==> src/rtl/status_counter_pkg.sv <==
// -----------------------------------------------------------------------------
// status_counter_pkg
// Shared definitions for the game-status block: play-state encoding, bit
// positions of the fields inside the 32-bit display word, BCD limits and the
// pending-points accumulator update.
// -----------------------------------------------------------------------------
package status_counter_pkg;

  // Play state; the encoding is visible on the `state` output.
  typedef enum logic [1:0] {
    ST_IDLE  = 2'd0,
    ST_RUN   = 2'd1,
    ST_PAUSE = 2'd2,
    ST_OVER  = 2'd3
  } state_e;

  // Field positions inside `num` = {level, time, score}.
  localparam int NUM_LEVEL_LSB = 24;  // 8-bit binary level
  localparam int NUM_TIME_LSB  = 16;  // 2-digit BCD timer
  localparam int NUM_SCORE_LSB = 0;   // 4-digit BCD score

  // BCD and binary limits.
  localparam logic [7:0]  BCD2_MAX    = 8'h99;
  localparam logic [15:0] BCD4_MAX    = 16'h9999;
  localparam logic [7:0]  LEVEL_MAX   = 8'd99;   // level is binary
  localparam logic [7:0]  PENDING_MAX = 8'hFF;

  // Pending points after one RUN cycle: absorb this cycle's points, give one
  // point to the score if any were waiting, saturate at 255. The subtraction
  // only happens when pending is non-zero, so the sum cannot underflow.
  function automatic logic [7:0] pending_next(input logic [7:0] pending,
                                               input logic [3:0] add);
    logic [8:0] sum;
    sum = {1'b0, pending} + {5'd0, add} - {8'd0, (pending != 8'd0)};
    return (sum > {1'b0, PENDING_MAX}) ? PENDING_MAX : sum[7:0];
  endfunction

endpackage

==> src/rtl/status_counter_bcd_step.sv <==
// -----------------------------------------------------------------------------
// bcd_step
// Adds or subtracts one on a chain of BCD digits, rippling the carry/borrow
// from the least significant digit. The result saturates at the bound
// (all nines for increment, all zeros for decrement) instead of wrapping.
//
// Ports:
//   value    in  4*DIGITS  BCD operand
//   dec      in  1         0 = increment, 1 = decrement
//   result   out 4*DIGITS  stepped (saturated) value
//   at_limit out 1         result sits at the bound for this direction
// -----------------------------------------------------------------------------
module bcd_step #(
  parameter int DIGITS = 2
) (
  input  logic [4*DIGITS-1:0] value,
  input  logic                dec,
  output logic [4*DIGITS-1:0] result,
  output logic                at_limit
);

  always_comb begin : step
    logic       carry;
    logic [3:0] d;
    // NOTE: every variable assigned in always_comb gets a default first so
    // that no path leaves it unassigned and infers a latch.
    result = value;
    carry  = 1'b1;
    d      = 4'd0;
    for (int i = 0; i < DIGITS; i++) begin
      d = value[4*i +: 4];
      if (carry) begin
        if (dec) begin
          if (d == 4'd0) begin
            d = 4'd9;
          end else begin
            d     = d - 4'd1;
            carry = 1'b0;
          end
        end else begin
          if (d == 4'd9) begin
            d = 4'd0;
          end else begin
            d     = d + 4'd1;
            carry = 1'b0;
          end
        end
        result[4*i +: 4] = d;
      end
    end
    // A carry out of the top digit means the operand was already at the
    // bound: hold it there.
    if (carry) result = value;
    at_limit = dec ? (result == '0) : (result == {DIGITS{4'h9}});
  end

endmodule

==> src/rtl/status_counter.sv <==
// -----------------------------------------------------------------------------
// status_counter
// Game-status bookkeeping ahead of the seven-segment display stage. Holds the
// level, countdown timer and score, runs the idle/run/pause/over state
// machine and packs the fields into the display word. Added points are
// buffered and drained one per cycle so the score digits visibly roll.
//
// Optional feature: define STATUS_HISCORE_EN to add a high-score register
// that is captured when a game ends and shown while `show_hi` is high.
//
// Ports:
//   vga_clk  in  1   clock, rising edge
//   rst      in  1   synchronous active-high reset
//   start    in  1   pulse, start (or restart) a game
//   pause    in  1   pulse, toggle RUN/PAUSE
//   level_up in  1   pulse, next level (RUN only)
//   add_pts  in  4   binary points to add this cycle (RUN only)
//   show_hi  in  1   show high score in the score field (feature build only)
//   num      out 32  {level binary, time BCD, score BCD}, registered
//   state    out 2   0 IDLE, 1 RUN, 2 PAUSE, 3 OVER
//   time_up  out 1   one-cycle pulse on the RUN->OVER transition
// -----------------------------------------------------------------------------
module status_counter
  import status_counter_pkg::*;
#(
  parameter int         CLK_HZ    = 25_000_000,
  parameter logic [7:0] TIME_INIT = 8'h60
) (
  input  logic        vga_clk,
  input  logic        rst,
  input  logic        start,
  input  logic        pause,
  input  logic        level_up,
  input  logic [3:0]  add_pts,
  input  logic        show_hi,
  output logic [31:0] num,
  output logic [1:0]  state,
  output logic        time_up
);

  localparam int PRESC_W = (CLK_HZ > 1) ? $clog2(CLK_HZ) : 1;
  localparam logic [PRESC_W-1:0] PRESC_LAST = PRESC_W'(CLK_HZ - 1);

  state_e               state_q, state_d;
  logic [7:0]           level_q, level_d;
  logic [7:0]           time_q, time_d;
  logic [15:0]          score_q, score_d;
  logic [7:0]           pending_q, pending_d;
  logic [PRESC_W-1:0]   presc_q, presc_d;
  logic                 time_up_q, time_up_d;
  logic [31:0]          num_q, num_d;
  logic [15:0]          score_field;

  logic [15:0]          score_inc;
  logic                 score_at_max;
  logic [7:0]           time_dec;
  logic                 time_at_zero;

  bcd_step #(.DIGITS(4)) u_score_inc (
    .value    (score_q),
    .dec      (1'b0),
    .result   (score_inc),
    .at_limit (score_at_max)
  );

  bcd_step #(.DIGITS(2)) u_time_dec (
    .value    (time_q),
    .dec      (1'b1),
    .result   (time_dec),
    .at_limit (time_at_zero)
  );

`ifdef STATUS_HISCORE_EN
  logic [15:0] hi_q, hi_d;
`else
  logic unused_show_hi;
  assign unused_show_hi = show_hi;
`endif

  always_comb begin
    state_d   = state_q;
    level_d   = level_q;
    time_d    = time_q;
    score_d   = score_q;
    pending_d = pending_q;
    presc_d   = presc_q;
    time_up_d = 1'b0;

    if (start) begin
      // Start wins over everything and behaves the same from every state.
      state_d   = ST_RUN;
      level_d   = 8'd1;
      time_d    = TIME_INIT;
      score_d   = '0;
      pending_d = '0;
      presc_d   = '0;
    end else begin
      unique case (state_q)
        ST_RUN: begin
          if (pause) state_d = ST_PAUSE;

          // Score drain: one point per cycle while points are waiting.
          if (pending_q != 8'd0) score_d = score_inc;
          if ((score_q == BCD4_MAX) || ((pending_q != 8'd0) && score_at_max))
            pending_d = '0;
          else
            pending_d = pending_next(pending_q, add_pts);

          // Timer: level_up reloads and restarts the second, otherwise the
          // prescaler wraps once per CLK_HZ run cycles.
          if (level_up) begin
            level_d = (level_q >= LEVEL_MAX) ? LEVEL_MAX : level_q + 8'd1;
            time_d  = TIME_INIT;
            presc_d = '0;
          end else if (presc_q == PRESC_LAST) begin
            presc_d = '0;
            time_d  = time_dec;
            if (time_at_zero) begin
              // Timing out beats a coincident pause; leftover points are
              // discarded.
              state_d   = ST_OVER;
              time_up_d = 1'b1;
              pending_d = '0;
            end
          end else begin
            presc_d = presc_q + PRESC_W'(1);
          end
        end
        ST_PAUSE: begin
          if (pause) state_d = ST_RUN;
        end
        default: begin
          // IDLE and OVER only react to start.
        end
      endcase
    end

`ifdef STATUS_HISCORE_EN
    hi_d = hi_q;
    if (time_up_d && (score_d > hi_q)) hi_d = score_d;  // BCD orders like binary
    score_field = show_hi ? hi_d : score_d;
`else
    score_field = score_d;
`endif

    num_d = '0;
    num_d[NUM_LEVEL_LSB +: 8]  = level_d;
    num_d[NUM_TIME_LSB  +: 8]  = time_d;
    num_d[NUM_SCORE_LSB +: 16] = score_field;
  end

  always_ff @(posedge vga_clk) begin
    if (rst) begin
      state_q   <= ST_IDLE;
      level_q   <= 8'h00;
      time_q    <= TIME_INIT;
      score_q   <= 16'h0000;
      pending_q <= 8'h00;
      presc_q   <= '0;
      time_up_q <= 1'b0;
      num_q     <= {8'h00, TIME_INIT, 16'h0000};
`ifdef STATUS_HISCORE_EN
      hi_q      <= 16'h0000;
`endif
    end else begin
      // NOTE: sequential state uses non-blocking assignments so every flop
      // samples the values from before this edge.
      state_q   <= state_d;
      level_q   <= level_d;
      time_q    <= time_d;
      score_q   <= score_d;
      pending_q <= pending_d;
      presc_q   <= presc_d;
      time_up_q <= time_up_d;
      num_q     <= num_d;
`ifdef STATUS_HISCORE_EN
      hi_q      <= hi_d;
`endif
    end
  end

  assign num     = num_q;
  assign state   = state_q;
  assign time_up = time_up_q;

endmodule

==> config.mk <==
export PLATFORM = asap7
export DESIGN_NAME = status_counter
export DESIGN_NICKNAME = d
export VERILOG_FILES = /design/src/rtl/status_counter_pkg.sv /design/src/rtl/status_counter_bcd_step.sv /design/src/rtl/status_counter.sv
export SDC_FILE = /design/constraint.sdc
export NUM_CORES = 1
export LEC_CHECK = 0
export BUFFER_PORTS_ARGS = -buffer_cell BUFx3_ASAP7_75t_R
export CORE_MARGIN = 2
export CORE_UTILIZATION = 35
export CORNER = WC
export DETAILED_ROUTE_END_ITERATION = 7
export SYNTH_ARGS = -nofsm -noshare
export SYNTH_HDL_FRONTEND = slang
export SYNTH_SLANG_ARGS = --single-unit
export TNS_END_PERCENT = 5
==> constraint.sdc <==
# times in ps, capacitances in fF
create_clock -name vga_clk -period 1499 [get_ports vga_clk]
set_clock_uncertainty 10 [all_clocks]
set_input_delay 74.95 -clock vga_clk [delete_from_list [all_inputs] [get_ports vga_clk]]
set_output_delay 74.95 -clock vga_clk [all_outputs]
set_load 2 [all_outputs]
==> asap7_excerpts/config.mk <==
# Some lines of asap7/config.mk
# The design's config.mk overrides what is set with ?=.
export DONT_USE_CELLS          = *x1p*_ASAP7* *xp*_ASAP7*
export DONT_USE_CELLS          += SDF* ICG*
export MIN_ROUTING_LAYER       ?= M2
export MIN_CLK_ROUTING_LAYER   ?= M4
export MAX_ROUTING_LAYER       ?= M7
==> asap7_excerpts/tech.lef <==
# Some lines of asap7/lef/asap7_tech_1x_201209.lef
LAYER M2
  TYPE ROUTING ;
  DIRECTION HORIZONTAL ;
  WIDTH 0.018 ;
  PITCH 0.045 0.036 ;
END M2
LAYER M3
  TYPE ROUTING ;
  DIRECTION VERTICAL ;
  PITCH 0.036 ;
  WIDTH 0.018 ;
END M3
LAYER M4
  TYPE ROUTING ;
  DIRECTION HORIZONTAL ;
  PITCH 0.048 ;
  WIDTH 0.024 ;
END M4
LAYER M5
  TYPE ROUTING ;
  DIRECTION VERTICAL ;
  PITCH 0.048 ;
  WIDTH 0.024 ;
END M5
LAYER M6
  TYPE ROUTING ;
  DIRECTION HORIZONTAL ;
  PITCH 0.064 ;
  WIDTH 0.032 ;
END M6
LAYER M7
  TYPE ROUTING ;
  DIRECTION VERTICAL ;
  PITCH 0.064 ;
  WIDTH 0.032 ;
  TYPE ROUTING ;
  DIRECTION VERTICAL ;
END M7
# Some lines of asap7/lef/asap7sc7p5t_28_R_1x_220121a.lef
SITE asap7sc7p5t
  CLASS CORE ;
  SIZE 0.054 BY 0.270 ;
END asap7sc7p5t
==> asap7_excerpts/setRC.tcl <==
# Some lines of asap7/setRC.tcl
# kohm/um and fF/um, for estimates until the routed wires are extracted.
set_layer_rc -layer M2 -resistance 4.62311E-02 -capacitance 1.84542E-01
set_layer_rc -layer M3 -resistance 3.63251E-02 -capacitance 1.53955E-01
set_layer_rc -layer M4 -resistance 2.03083E-02 -capacitance 1.89434E-01
set_layer_rc -layer M5 -resistance 1.93005E-02 -capacitance 1.71593E-01
set_layer_rc -layer M6 -resistance 1.18619E-02 -capacitance 1.76146E-01
set_layer_rc -layer M7 -resistance 1.25311E-02 -capacitance 1.47030E-01
set_wire_rc -signal -resistance 3.23151E-02 -capacitance 1.73323E-01
set_wire_rc -clock -resistance 5.13971E-02 -capacitance 1.44549E-01
==> asap7_excerpts/cells.lib <==
/* Parts of the Liberty data used for synthesis and timing (excerpt, values as in the source). It
   holds, for a selection of cell families, the type with the most instances after synthesis of the
   first run. Some cells of the worst setup path after layout of the first run are included. Some of
   that path's arcs have their delay table, with only the index points near the path's slews and
   loads. The other tables are samples, cut to their first index points. All files have the units
   and conditions of the first. Everything else is left out. */
/* asap7/lib/NLDM/asap7sc7p5t_AO_RVT_SS_nldm_211120.lib.gz */
library (asap7sc7p5t_AO_RVT_SS_nldm_211120) {
  delay_model : table_lookup;
  capacitive_load_unit (1,ff);
  leakage_power_unit : "1pW";
  time_unit : "1ps";
  voltage_unit : "1V";
  nom_temperature : 100;
  nom_voltage : 0.63;
  operating_conditions (PVT_0P63V_100C) {
    process : 1;
    temperature : 100;
    voltage : 0.63;
  }
  cell (AO21x1_ASAP7_75t_R) {
    area : 0.08748;
    leakage_power () {
      value : 1595.57;
    }
    pin (Y) {
      direction : output;
      function : "(A1 * A2) + (B)";
    }
    pin (A1) {
      direction : input;
      capacitance : 0.514506;
    }
    pin (A2) {
      direction : input;
      capacitance : 0.528252;
    }
    pin (B) {
      direction : input;
      capacitance : 0.529141;
    }
  }
}
/* asap7/lib/NLDM/asap7sc7p5t_INVBUF_RVT_SS_nldm_220122.lib.gz */
library (asap7sc7p5t_INVBUF_RVT_SS_nldm_211120) {
  lu_table_template (delay_template_7x7_x1) {
    variable_1 : input_net_transition;
    variable_2 : total_output_net_capacitance;
  }
  cell (INVx1_ASAP7_75t_R) {
    area : 0.04374;
    leakage_power () {
      value : 707.158;
    }
    pin (Y) {
      direction : output;
      function : "!A";
      timing () {
        related_pin : "A";
        timing_sense : negative_unate;
        timing_type : combinational;
        cell_rise (delay_template_7x7_x1) {
          index_1 ("40, 80");
          index_2 ("2.88, 5.76");
          values ( \
            "36.9058, 55.3468", \
            "49.924, 70.5385" \
          );
        }
      }
    }
    pin (A) {
      direction : input;
      capacitance : 0.578766;
    }
  }
}
/* asap7/lib/NLDM/asap7sc7p5t_SEQ_RVT_SS_nldm_220123.lib */
library (asap7sc7p5t_SEQ_RVT_SS_nldm_220123) {
  lu_table_template (delay_template_7x7) {
    variable_1 : input_net_transition;
    variable_2 : total_output_net_capacitance;
  }
  power_lut_template (passive_power_template_7x1) {
    variable_1 : input_transition_time;
  }
  cell (DFFHQNx1_ASAP7_75t_R) {
    area : 0.2916;
    leakage_power () {
      value : 3148.24;
    }
    pin (QN) {
      direction : output;
      function : "IQN";
      timing () {
        related_pin : "CLK";
        timing_sense : non_unate;
        timing_type : rising_edge;
        cell_fall (delay_template_7x7) {
          index_1 ("20, 40");
          index_2 ("2.88, 5.76, 11.52");
          values ( \
            "95.7604, 114.813, 145.952", \
            "102.591, 121.647, 152.842" \
          );
        }
      }
    }
    pin (CLK) {
      direction : input;
      capacitance : 0.446638;
      internal_power () {
        when : "(!D * !QN)";
        fall_power (passive_power_template_7x1) {
          index_1 ("5, 10");
          values ( \
            "0.451302, 0.449199" \
          );
        }
      }
    }
    pin (D) {
      direction : input;
      capacitance : 0.524726;
    }
    ff (IQN,IQNN) {
      clocked_on : "CLK";
      next_state : "!D";
    }
  }
}
/* asap7/lib/NLDM/asap7sc7p5t_SIMPLE_RVT_SS_nldm_211120.lib.gz */
library (asap7sc7p5t_SIMPLE_RVT_SS_nldm_211120) {
  lu_table_template (delay_template_7x7_x1) {
    variable_1 : input_net_transition;
    variable_2 : total_output_net_capacitance;
  }
  cell (AND3x1_ASAP7_75t_R) {
    area : 0.08748;
    leakage_power () {
      value : 1507.8;
    }
    pin (Y) {
      direction : output;
      function : "(A * B * C)";
    }
    pin (A) {
      direction : input;
      capacitance : 0.548668;
    }
    pin (B) {
      direction : input;
      capacitance : 0.511133;
    }
    pin (C) {
      direction : input;
      capacitance : 0.510343;
    }
  }
  cell (AND5x1_ASAP7_75t_R) {
    area : 0.11664;
    pin (Y) {
      direction : output;
      function : "(A * B * C * D * E)";
      timing () {
        related_pin : "E";
        timing_sense : positive_unate;
        timing_type : combinational;
        cell_rise (delay_template_7x7_x1) {
          index_1 ("40, 80");
          index_2 ("5.76, 11.52");
          values ( \
            "98.1136, 135.908", \
            "103.575, 141.381" \
          );
        }
      }
    }
    pin (A) {
      direction : input;
      capacitance : 0.481024;
    }
    pin (B) {
      direction : input;
      capacitance : 0.433086;
    }
    pin (C) {
      direction : input;
      capacitance : 0.431762;
    }
    pin (D) {
      direction : input;
      capacitance : 0.431474;
    }
    pin (E) {
      direction : input;
      capacitance : 0.469494;
    }
  }
  cell (NAND2x1_ASAP7_75t_R) {
    area : 0.08748;
    leakage_power () {
      value : 1019.9;
    }
    pin (Y) {
      direction : output;
      function : "(!A) + (!B)";
    }
    pin (A) {
      direction : input;
      capacitance : 0.924899;
    }
    pin (B) {
      direction : input;
      capacitance : 0.924444;
    }
  }
  cell (OR4x2_ASAP7_75t_R) {
    area : 0.11664;
    pin (Y) {
      direction : output;
      function : "(A) + (B) + (C) + (D)";
      timing () {
        related_pin : "B";
        timing_sense : positive_unate;
        timing_type : combinational;
        cell_fall (delay_template_7x7_x1) {
          index_1 ("20, 40, 80");
          index_2 ("2.88, 5.76");
          values ( \
            "77.3564, 88.7897", \
            "81.2867, 92.6951", \
            "89.7915, 101.132" \
          );
        }
      }
    }
    pin (A) {
      direction : input;
      capacitance : 0.552405;
    }
    pin (B) {
      direction : input;
      capacitance : 0.507768;
    }
    pin (C) {
      direction : input;
      capacitance : 0.505396;
    }
    pin (D) {
      direction : input;
      capacitance : 0.523285;
    }
  }
}
* Use of the excerpt's cells after synthesis of the first run
Instances and area:
- DFFHQNx1 | number 67, area of all instances 19.537 um^2
- INVx1 | number 53, area of all instances 2.318 um^2
- AND3x1 | number 41, area of all instances 3.587 um^2
- AO21x1 | number 37, area of all instances 3.237 um^2
- NAND2x1 | number 34, area of all instances 2.974 um^2
- AND5x1 | number 4, area of all instances 0.467 um^2
- OR4x2 | number 1, area of all instances 0.117 um^2
- types not in the excerpt (32) | number 265, area of all instances 28.373 um^2
- total | number 502, area of all instances 60.609 um^2

* Worst setup path after layout of the first run, arc by arc
Loads are pin plus wire capacitance. Wire resistance can move a delay away from a plain table lookup.
Launch: path kind register to register, clock arrival at the launching flip-flop 92.2 ps
Arcs:
- DFFHQNx1 | arc CLK to QN, edge in and out rise to fall, input wire delay 0.0 ps, input transition 34.9 ps, fanout 6, load capacitance 4.68 fF, arc delay 112.6 ps
- OR5x1 | arc B to Y, edge in and out fall to fall, input wire delay 0.2 ps, input transition 75.3 ps, fanout 3, load capacitance 2.46 fF, arc delay 91.7 ps
- OR5x1 | arc C to Y, edge in and out fall to fall, input wire delay 0.3 ps, input transition 46.0 ps, fanout 1, load capacitance 0.62 fF, arc delay 73.5 ps
- OR4x1 | arc B to Y, edge in and out fall to fall, input wire delay 0.0 ps, input transition 25.1 ps, fanout 6, load capacitance 4.80 fF, arc delay 84.3 ps
- OR4x2 | arc B to Y, edge in and out fall to fall, input wire delay 1.0 ps, input transition 66.5 ps, fanout 6, load capacitance 5.76 fF, arc delay 97.8 ps
- INVx1 | arc A to Y, edge in and out fall to rise, input wire delay 1.0 ps, input transition 52.4 ps, fanout 5, load capacitance 3.26 fF, arc delay 43.4 ps
- AND5x1 | arc E to Y, edge in and out rise to rise, input wire delay 0.3 ps, input transition 58.3 ps, fanout 1, load capacitance 0.66 fF, arc delay 67.1 ps
- AO21x1 | arc B to Y, edge in and out rise to rise, input wire delay 0.1 ps, input transition 26.5 ps, fanout 1, load capacitance 0.73 fF, arc delay 26.9 ps
At the end point: arrival 692.4 ps, data required time 1562.9 ps, slack 870.6 ps

==> results of run 1 <==
## routing by layer
metal / wire (um) / global-route usage, % / vias to the layer above / part of all wire, %
M1: - / - / 1783 / -
M2: 497 / 10.9 / 2403 / 42
M3: 580 / 9.57 / 181 / 49
M4: 86 / 1.69 / 40 / 7.2
M5: 29 / 1.67 / 0 / 2.4
M6: 0 / 0 / 0 / 0
M7: 0 / 0 / - / 0
## power breakdown
group	internal, mW	switching (mW)
Clock	0.0187	0.0164
Sequential	0.0422	0.000639
Combinational	0.00589	0.00605
## worst max-delay path, stage by stage, from the launching register on
cell and delay (ps):
DFFHQNx1 113, OR5x1 92, OR5x1 74, OR4x1 84
OR4x2 98, INVx1 43, AND5x1 67, AO21x1 27
## stage by stage
| stage | instance area, um^2 | utilization, % | total power [mW] | hold slack, ps |
|---|---|---|---|---|
| floorplan | 60.6 | - | 0.0559 | 66.5 |
| CTS | 66.4 | 39.2 | 0.0914 | 4.11 |
| detailed placement | 64.3 | 38.0 | 0.0573 | 69.8 |
| finish | 66.4 | 39.2 | 0.0908 | 8.17 |
| global route | 66.4 | 39.2 | 0.0933 | 2.06 |
| global placement | 64.3 | 38.0 | 0.0572 | 68.9 |
## layout make-up
class	count	area, um^2
Tap cell	96	2.80
Clock buffer	13	1.79
Sequential cell	67	19.5
Multi-Input combinational cell	343	35.8
Tie cell	1	0.0437
Clock inverter	3	0.292
Fill cell	833	103
Timing Repair Buffer	44	3.82
Inverter	54	2.38
## registers in the layout, indices dropped and copies added (netlist names)
| signal | count |
|---|---|
| presc_q | 25 |
| score_q | 15 |
| pending_q | 8 |
| level_q | 7 |
| time_q | 7 |
| num | 2 |
| state | 2 |
| time_up | 1 |
## Yosys cell counts (all sizes together)
cell | number | area share (%)
AND2 | 20 | 2.9
AND3 | 41 | 5.9
AND4 | 14 | 2.4
AND5 | 4 | 0.77
AO21 | 38 | 5.5
AO22 | 2 | 0.43
AO221 | 4 | 0.96
AO32 | 1 | 0.19
AOI21 | 9 | 1.7
AOI211 | 5 | 1.4
AOI22 | 1 | 0.24
BUF | 37 | 4.8
DFFHQN | 67 | 32
INV | 54 | 3.9
MAJ | 1 | 0.22
NAND2 | 34 | 4.9
NAND3 | 2 | 0.53
NOR2 | 18 | 2.6
NOR3 | 1 | 0.26
OA21 | 15 | 2.5
OA211 | 17 | 3.3
OA22 | 1 | 0.24
OA31 | 1 | 0.36
OAI21 | 17 | 3.3
OAI22 | 1 | 0.24
OR2 | 13 | 1.9
OR3 | 26 | 3.8
OR4 | 20 | 3.4
OR5 | 10 | 1.9
TIELO | 1 | 0.072
XNOR2 | 19 | 5.0
XOR2 | 8 | 2.1
## cell families after synthesis
family | share of synthesized area (%)
compound gates | 20.4
xor+xnor | 7.14
fa+ha+maj | 0.217
buf+inv | 8.71
flops | 32.2
other cells | 0.0722
simple gates | 31.2
## how the worst max path moves through the flow
stage	start	to	depth (start not counted)
6_report	presc_q[19]	time_q[4]	7
5_1_grt	presc_q[19]	pending_q[7]	8
4_1_cts	presc_q[19]	pending_q[7]	8
3_5_place_dp	presc_q[19]	time_q[4]	7
3_3_place_gp	presc_q[19]	time_q[4]	7
2_1_floorplan	presc_q[19]	pending_q[7]	10
==> results.py, run 1 <==
metrics = {
    "grt": {
        "grt_pass1_wl_um": 1930,
        "grt_pass1_vias": 4058,
        "grt_max_degree": 27,
        "grt-ovfl-total": 0,
        "grt_usage_pct": 4.91,
    },
    "place": {
        "place.gp.congestion": 0.569,
        "port_buffers": 42,
        "hpwl_um": 876,
        "dp_slack_ps": 875,
        "dp_cells": 605,
    },
    "cells_and_area": {
        "mostFrequentLayoutCells": "DFFHQNx1, INVx1, BUFx3",
        "final_nets": 530,
        "drive_gt1_share_pct": 30.3,
        "areaGrowthSynthToFinish_pct": 9.57,
        "final_common_cell": "DFFHQNx1",
        "num_antenna_cells": 0,
        "final_cell_count_no_fill": 621,
    },
    "timing": {
        "fin_crit_ps": 628,
        "setup_viol": 0,
        "tightest_slew_ps": 172,
        "fin_crit_sh_pct": 41.9,
        "maxSlewViolCount": 0,
        "setup_tns_ps": 0,
        "relSlewSlack_pct": 46.1,
        "fmax_mhz": 1590,
        "rsz0062_at_grt": "false",
        "setup_slack_ps": 871,
        "hold_violations": 0,
    },
    "detailed_routing": {
        "drc": 0,
        "postRouteAntennaNets": 0,
        "dr.pass1.iters": 4,
        "vias": 4407,
        "wire_per_inst_um": 1.92,
        "drt-total-wl_um": 1190,
        "via_per_inst": 7.10,
        "drtIter0Drc": 79,
    },
    "synthesis": {
        "synth_cells": 502,
        "synth_seq_cells": 67,
        "seq_area_frac_synth_pct": 32.2,
        "avgSynthCellArea_um2": 0.121,
        "netlist_area_um2": 60.6,
        "yosysWarnings": 1,
        "synth_fp_nets": 512,
        "synth.distinct_cells": 39,
    },
    "worst_setup_path": {
        "rrSetupSlack_ps": 871,
        "r2r_cells": 7,
        "crit_type": "register to register",
        "critPathLaunchType": "register",
        "r2r-end": "time_q[4]",
        "critPathArrivalTime_ps": 692,
        "rr_startpoint": "presc_q[19]",
        "cp.required_ps": 1563,
        "cp-end-kind": "register",
        "crit_fanout": 6,
    },
    "floorplan": {
        "start_util_pct": 35.8,
        "core_area_um2": 169,
        "die_h_um": 17.2,
        "die_w_um": 17.2,
        "die-area_um2": 294,
        "rows": 48,
        "io_pins": 45,
    },
    "cts": {
        "cts_tree": "built",
        "root_buffer": "BUFx4",
        "cts_sinks": 67,
        "numCtsBuffers": 9,
        "cts-hold-fix-buffers": 0,
        "insertion_delay_ps": 94,
        "cts-resized-gates": 0,
        "cts_buffer_depth": 2,
        "cts_max_level": 3,
        "post-cts-setup-buffer-count": 0,
        "clkTransAtPathRegs_ps": 37,
    },
    "worst_hold_path": {
        "hp-class": "input port to register",
        "hold_start": "rst",
        "hold_end": "state[0]",
        "whs_path_depth": 3,
    },
    "power_and_ir_drop": {
        "ir_worst_vdd_mv": 0.360,
        "p_leak_nw": 892,
        "power_per_cell_area_nw_per_um2": 1370,
    },
    "run_status": {
        "status": "complete, no violations",
    },
    "run": {
        "cap_violations": 0,
    },
}
Note: power is estimated with default switching activity, not from simulation.
==> run 2: changes to the inputs <==
==> constraint.sdc (replaced) <==
# times in ps, capacitances in fF
create_clock -name vga_clk -period 626 [get_ports vga_clk]
set_clock_uncertainty 10 [all_clocks]
set_input_delay 31.3 -clock vga_clk [delete_from_list [all_inputs] [get_ports vga_clk]]
set_output_delay 31.3 -clock vga_clk [all_outputs]
set_load 2 [all_outputs]
==> run 2 against run 1 <==
Against the previous run: worst hold slack better by 5.6 ps; core utilization up 1.4 points; sequential power up 140%; wire length up 6.0%; flip-flop and latch count unchanged; clock-buffer cell count up 1; global-route usage up 0.26 points; first-iteration DRC count up 54%; via count up 5.3%; clock power up 130%; highest routed layer unchanged.
==> results.py, run 2 (synthesis gave the netlist of run 1 again) <==
metrics = {
    "cts": {
        "root_buffer": "BUFx4",
        "cts_max_level": 3,
        "cts_tree": "built",
        "clkTransAtPathRegs_ps": 35,
        "cts_sinks": 67,
        "cts_buffer_depth": 2,
        "insertion_delay_ps": 92,
        "cts-resized-gates": 0,
        "numCtsBuffers": 9,
    },
    "worst_setup_path": {
        "critPathLaunchType": "register",
        "r2r_cells": 8,
        "cp-end-kind": "register",
        "rr_startpoint": "presc_q[22]",
        "critPathArrivalTime_ps": 677,
        "r2r-end": "pending_q[7]",
        "rrSetupSlack_ps": 24,
        "crit_fanout": 8,
        "crit_type": "register to register",
        "cp.required_ps": 702,
    },
    "worst_hold_path": {
        "whs_path_depth": 5,
        "hold_start": "rst",
        "hold_end": "level_q[0]",
        "hp-class": "input port to register",
    },
    "floorplan": {
        "die_w_um": 17.2,
        "die-area_um2": 294,
        "die_h_um": 17.2,
        "io_pins": 45,
        "core_area_um2": 169,
        "start_util_pct": 35.8,
        "rows": 48,
    },
    "timing": {
        "setup_viol": 0,
        "rsz0062_at_grt": "false",
        "relSlewSlack_pct": 57.5,
        "tightest_slew_ps": 136,
        "hold_violations": 0,
        "maxSlewViolCount": 0,
        "fmax_mhz": 1660,
        "setup_tns_ps": 0,
        "fin_hold_ws_ps": 13.8,
        "fin_crit_ps": 602,
        "fin_crit_sh_pct": 96.2,
    },
    "grt": {
        "grt_max_degree": 26,
        "grt-ovfl-total": 0,
        "grt_pass1_vias": 4285,
        "grt_usage_pct": 5.18,
        "grt_pass1_wl_um": 2040,
    },
    "cells_and_area": {
        "final_nets": 564,
        "mostFrequentLayoutCells": "DFFHQNx1, INVx1, BUFx3",
        "final_common_cell": "DFFHQNx1",
        "num_antenna_cells": 0,
        "largestRegisters": "presc_q: 25 flops, score_q: 15 flops, pending_q: 8 flops",
        "largest_register_ffs": 25,
        "largest-register": "presc_q",
        "areaGrowthSynthToFinish_pct": 13.5,
        "drive_gt1_share_pct": 34.5,
    },
    "detailed_routing": {
        "via_per_inst": 7.09,
        "dr.pass1.iters": 4,
        "m4_length_um": 108,
        "vias": 4641,
        "drt-total-wl_um": 1270,
        "wl_m2_um": 498,
        "wire_per_inst_um": 1.93,
        "postRouteAntennaNets": 0,
        "drc": 0,
        "route.m3.wl_um": 631,
        "drtIter0Drc": 122,
    },
    "run": {
        "cap_violations": 0,
    },
    "power_and_ir_drop": {
        "power.total_mw": 0.213,
        "p_leak_nw": 937,
        "power_per_cell_area_nw_per_um2": 3100,
        "ir_worst_vdd_mv": 0.871,
    },
    "place": {
        "place.gp.congestion": 0.556,
        "hpwl_um": 957,
        "port_buffers": 42,
    },
    "run_status": {
        "status": "complete, no violations",
    },
}
==> run 2: area by class of cell <==
| type | instances | area [um^2] |
|---|---|---|
| clock buffer | 14 | 1.82 |
| clock inverter | 2 | 0.146 |
| fill | 853 | 101 |
| inverter | 54 | 2.38 |
| multi-input combinational | 343 | 35.8 |
| sequential | 67 | 19.5 |
| tap | 96 | 2.80 |
| tie | 1 | 0.0437 |
| timing repair buffer | 78 | 6.31 |
==> run 2: worst max path at each step <==
stage | from | endpoint | slack (ps)
after global routing | presc_q[22] | pending_q[7] | 7
final | presc_q[22] | pending_q[7] | 24
after floorplan | presc_q[19] | pending_q[7] | 19
after detailed placement | presc_q[22] | pending_q[7] | 30
after CTS | presc_q[22] | pending_q[7] | 25
after global placement | presc_q[22] | time_q[2] | 37
==> run 2: timing repair <==
| action | CTS | global route |
|---|---|---|
| setup buffers | 0 | 0 |
| hold buffers | 7 | 0 |
| hold endpoints to repair | 7 | 0 |
==> run 2: worst max-delay path: stages, from the launching register on <==
cell and delay (ps):
DFFHQNx1 94, OR5x1 94, OR5x1 74, OR4x1 84, OR4x1 87, NAND2x1 24, AO21x2 49, OAI21x1 23
OA211x2 55
==> run 2: where the power goes <==
group	total (mW)	internal [mW]	switching (mW)
Sequential	0.103	0.101	0.00130
Clock	0.0793	0.0428	0.0365
Combinational	0.0315	0.0153	0.0155
==> run 2: metal layers <==
metal	vias up	GRT usage, %	share of wire [%]
M7	-	0	0
M4	37	1.68	8.5
M3	251	10.4	50
M5	0	1.63	2.2
M6	0	0	0
M1	1851	-	-
M2	2502	11.3	39
==> run 2: metrics by stage <==
stage	cell area, um^2	cells	setup WS [ps]	utilization (%)
finish	68.8	655	24.1	40.6
global route	68.8	655	6.81	40.6
global placement	66.3	632	37.2	39.2
detailed placement	66.3	632	29.7	39.2
CTS	68.8	655	25.1	40.6
floorplan	60.6	502	19.2	-
==> run 3: changes to the inputs <==
--- a/config.mk
+++ b/config.mk
@@ -5,9 +5,10 @@
 export SDC_FILE = /design/constraint.sdc
 export NUM_CORES = 1
 export LEC_CHECK = 0
+export ABC_AREA = 1
 export BUFFER_PORTS_ARGS = -buffer_cell BUFx3_ASAP7_75t_R
 export CORE_MARGIN = 2
-export CORE_UTILIZATION = 35
+export CORE_UTILIZATION = 45
 export CORNER = WC
 export DETAILED_ROUTE_END_ITERATION = 7
 export SYNTH_ARGS = -nofsm -noshare
==> constraint.sdc (replaced) <==
# times in ps, capacitances in fF
create_clock -name vga_clk -period 560 [get_ports vga_clk]
set_clock_uncertainty 10 [all_clocks]
set_input_delay 28 -clock vga_clk [delete_from_list [all_inputs] [get_ports vga_clk]]
set_output_delay 28 -clock vga_clk [all_outputs]
set_load 2 [all_outputs]
==> run 3 against run 2 <==
Against the previous run: sequential share of layout area shrank 2.3 points; critical endpoint is now pending_q[4]; clock-buffer cell count is 1 lower; register-to-register slack better by 2 ps; fmax increased by 13%; first-iteration DRC count shrank 57%; worst hold slack worse by 3.1 ps; wire length decreased by 2.4%; largest cell class unchanged.
==> results.py, run 3 <==
metrics = {
    "run_status": {
        "status": "complete, no violations",
    },
    "cells_and_area": {
        "final_nets": 651,
        "mostFrequentLayoutCells": "INVx1, NAND2x1, DFFHQNx1",
        "areaGrowthSynthToFinish_pct": 12.8,
        "final_cell_count_no_fill": 734,
        "num_antenna_cells": 0,
        "largest_register_ffs": 25,
        "fillCellCount": 810,
        "final_common_cell": "INVx1",
        "final_cell_area_um2": 74.9,
        "drive_gt1_share_pct": 30.7,
        "largestRegisters": "presc_q: 25 flops, score_q: 15 flops, pending_q: 8 flops",
        "largest-register": "presc_q",
    },
    "synthesis": {
        "yosysWarnings": 1,
        "synth_cells": 582,
        "synthTopCellsByCount": "INVx1, NAND2x1, DFFHQNx1",
        "synth_compound_area_share_pct": 23.3,
        "synth-main-ff-cell": "DFFHQNx1",
        "synth.distinct_cells": 38,
        "synth-simple-area-share_pct": 30.9,
        "async_reset_ff_share_pct": 0,
        "synth_top_cell_area_share_pct": 29.4,
        "yosys.area_share.adder_pct": 0,
        "synth_area_leaders": "DFFHQNx1, NAND2x1, NOR2x1",
        "seq_area_frac_synth_pct": 29.4,
        "yosysMostFrequentCell": "INVx1",
        "avgSynthCellArea_um2": 0.114,
        "yosys.area.top_type": "DFFHQNx1",
        "synth_xor_area_share_pct": 6.55,
        "synth_fp_nets": 592,
        "synth_seq_cells": 67,
        "synth_comb_area_leader": "simple AND/OR/NAND/NOR gates",
        "netlist_area_um2": 66.4,
    },
    "detailed_routing": {
        "drc": 0,
        "drt-total-wl_um": 1240,
        "via_per_inst": 6.44,
        "vias": 4724,
        "drtIter0Drc": 52,
        "wire_per_inst_um": 1.68,
        "dr.pass1.iters": 2,
        "postRouteAntennaNets": 0,
    },
    "place": {
        "dp_cells": 708,
        "place.gp.congestion": 0.524,
        "dp_slack_ps": 26.0,
        "placed_area_um2": 72.3,
        "port_buffers": 42,
        "hpwl_um": 951,
    },
    "timing": {
        "setup_slack_ps": 26.3,
        "fin_crit_ps": 534,
        "setup_tns_ps": 0,
        "relSlewSlack_pct": 42.3,
        "fmax_mhz": 1870,
        "maxSlewViolCount": 0,
        "tightest_slew_ps": 185,
        "setup_viol": 0,
        "fin_crit_sh_pct": 95.3,
        "hold_violations": 0,
    },
    "cts": {
        "cts_tree": "built",
        "clkTransAtPathRegs_ps": 34,
        "cts_buffer_depth": 2,
        "cts_sinks": 67,
        "insertion_delay_ps": 93,
        "numCtsBuffers": 9,
        "cts_max_level": 3,
        "root_buffer": "BUFx4",
    },
    "grt": {
        "grt-ovfl-total": 0,
        "grt_pass1_wl_um": 2050,
        "grt_usage_pct": 5.91,
        "grt_pass1_vias": 4548,
        "grt_max_degree": 23,
    },
    "worst_setup_path": {
        "cp-end-kind": "register",
        "critPathArrivalTime_ps": 590,
        "rr_startpoint": "score_q[0]",
        "cp.required_ps": 616,
        "crit_fanout": 8,
        "critPathLaunchType": "register",
        "crit_start": "score_q[0]",
        "crit_type": "register to register",
    },
    "floorplan": {
        "start_util_pct": 46.4,
        "die_w_um": 16.1,
        "die-area_um2": 261,
        "die_h_um": 16.1,
        "io_pins": 45,
        "rows": 44,
        "core_area_um2": 143,
    },
    "power_and_ir_drop": {
        "p_leak_nw": 995,
        "power_per_cell_area_nw_per_um2": 3500,
        "ir_worst_vdd_mv": 0.918,
        "power.total_mw": 0.262,
    },
    "run": {
        "cap_violations": 0,
    },
    "worst_hold_path": {
        "hold_start": "rst",
        "hp-class": "input port to register",
    },
}
[run 3: cells by family (layout without fill, tap and decap cells)]
group / after synthesis / after routing
AOI/OAI and AO/OA: 142 / 142
and+or+nand+nor: 221 / 221
other: 1 / 1
xor gates and xnor gates: 27 / 27
buffers and inverters: 124 / 188
DFF: 67 / 67
[run 3: metal layers]
layer	up-vias	global-route usage (%)	wire length (um)
M7	-	0	0
M6	0	0	0
M5	0	1.85	25
M4	34	1.48	70
M3	144	11.2	575
M2	2573	14.1	564
M1	1973	-	-
[run 3: cell type report]
type                            count  area (um^2)  share of cell area (%)
Clock buffer                       13         1.52                    2.03
Clock inverter                      3        0.219                   0.292
Inverter                          101         4.81                    6.43
Multi-Input combinational cell    390         40.3                    53.9
Sequential cell                    67         19.6                    26.1
Tap cell                           88         2.57                    3.43
Tie cell                            1       0.0437                  0.0584
Timing Repair Buffer               71         5.83                    7.79
[run 3: report_power, final]
group	internal (mW)	leakage [nW]	switching [mW]
clock	0.0398	29.3	0.0401
sequential	0.116	172	0.00336
combinational	0.0279	793	0.0346
[run 3: worst paths after layout]
check                           slack (ps)            to  depth (start not counted)
worst max-delay path                    26  pending_q[4]                         14
worst min-delay path                    11      state[0]                          5
worst max register to register          26  pending_q[4]                         14
worst min register to register          87     time_q[4]                          1
[run 3: what timing repair did]
item,in CTS,in global routing
setup endpoints to repair,0,8
setup buffers,0,4
hold buffers,6,0
hold endpoints to repair,4,0
gates resized for setup,0,2
[run 3: per-stage QoR]
step | hold slack [ps] | utilization [%]
after floorplan | 9.32 | -
after global placement | 39.3 | 50.6
after detailed placement | 39.1 | 50.6
after CTS | 5.84 | 52.1
after global routing | 6.85 | 52.3
final | 10.7 | 52.3
[run 3: critical path, stage by stage (launching register included)]
cell and delay, ps:
DFFHQNx1 108, INVx2 34, NAND2x1 32, NOR2x2 41
NAND2x2 42, NAND2x1 19, OA21x2 33, NAND2x1 20
NOR2x1 22, NAND2x1 25, NOR2x1 19, AOI21x1 19
BUFx5 45, NAND2x1 19, AOI21x1 18
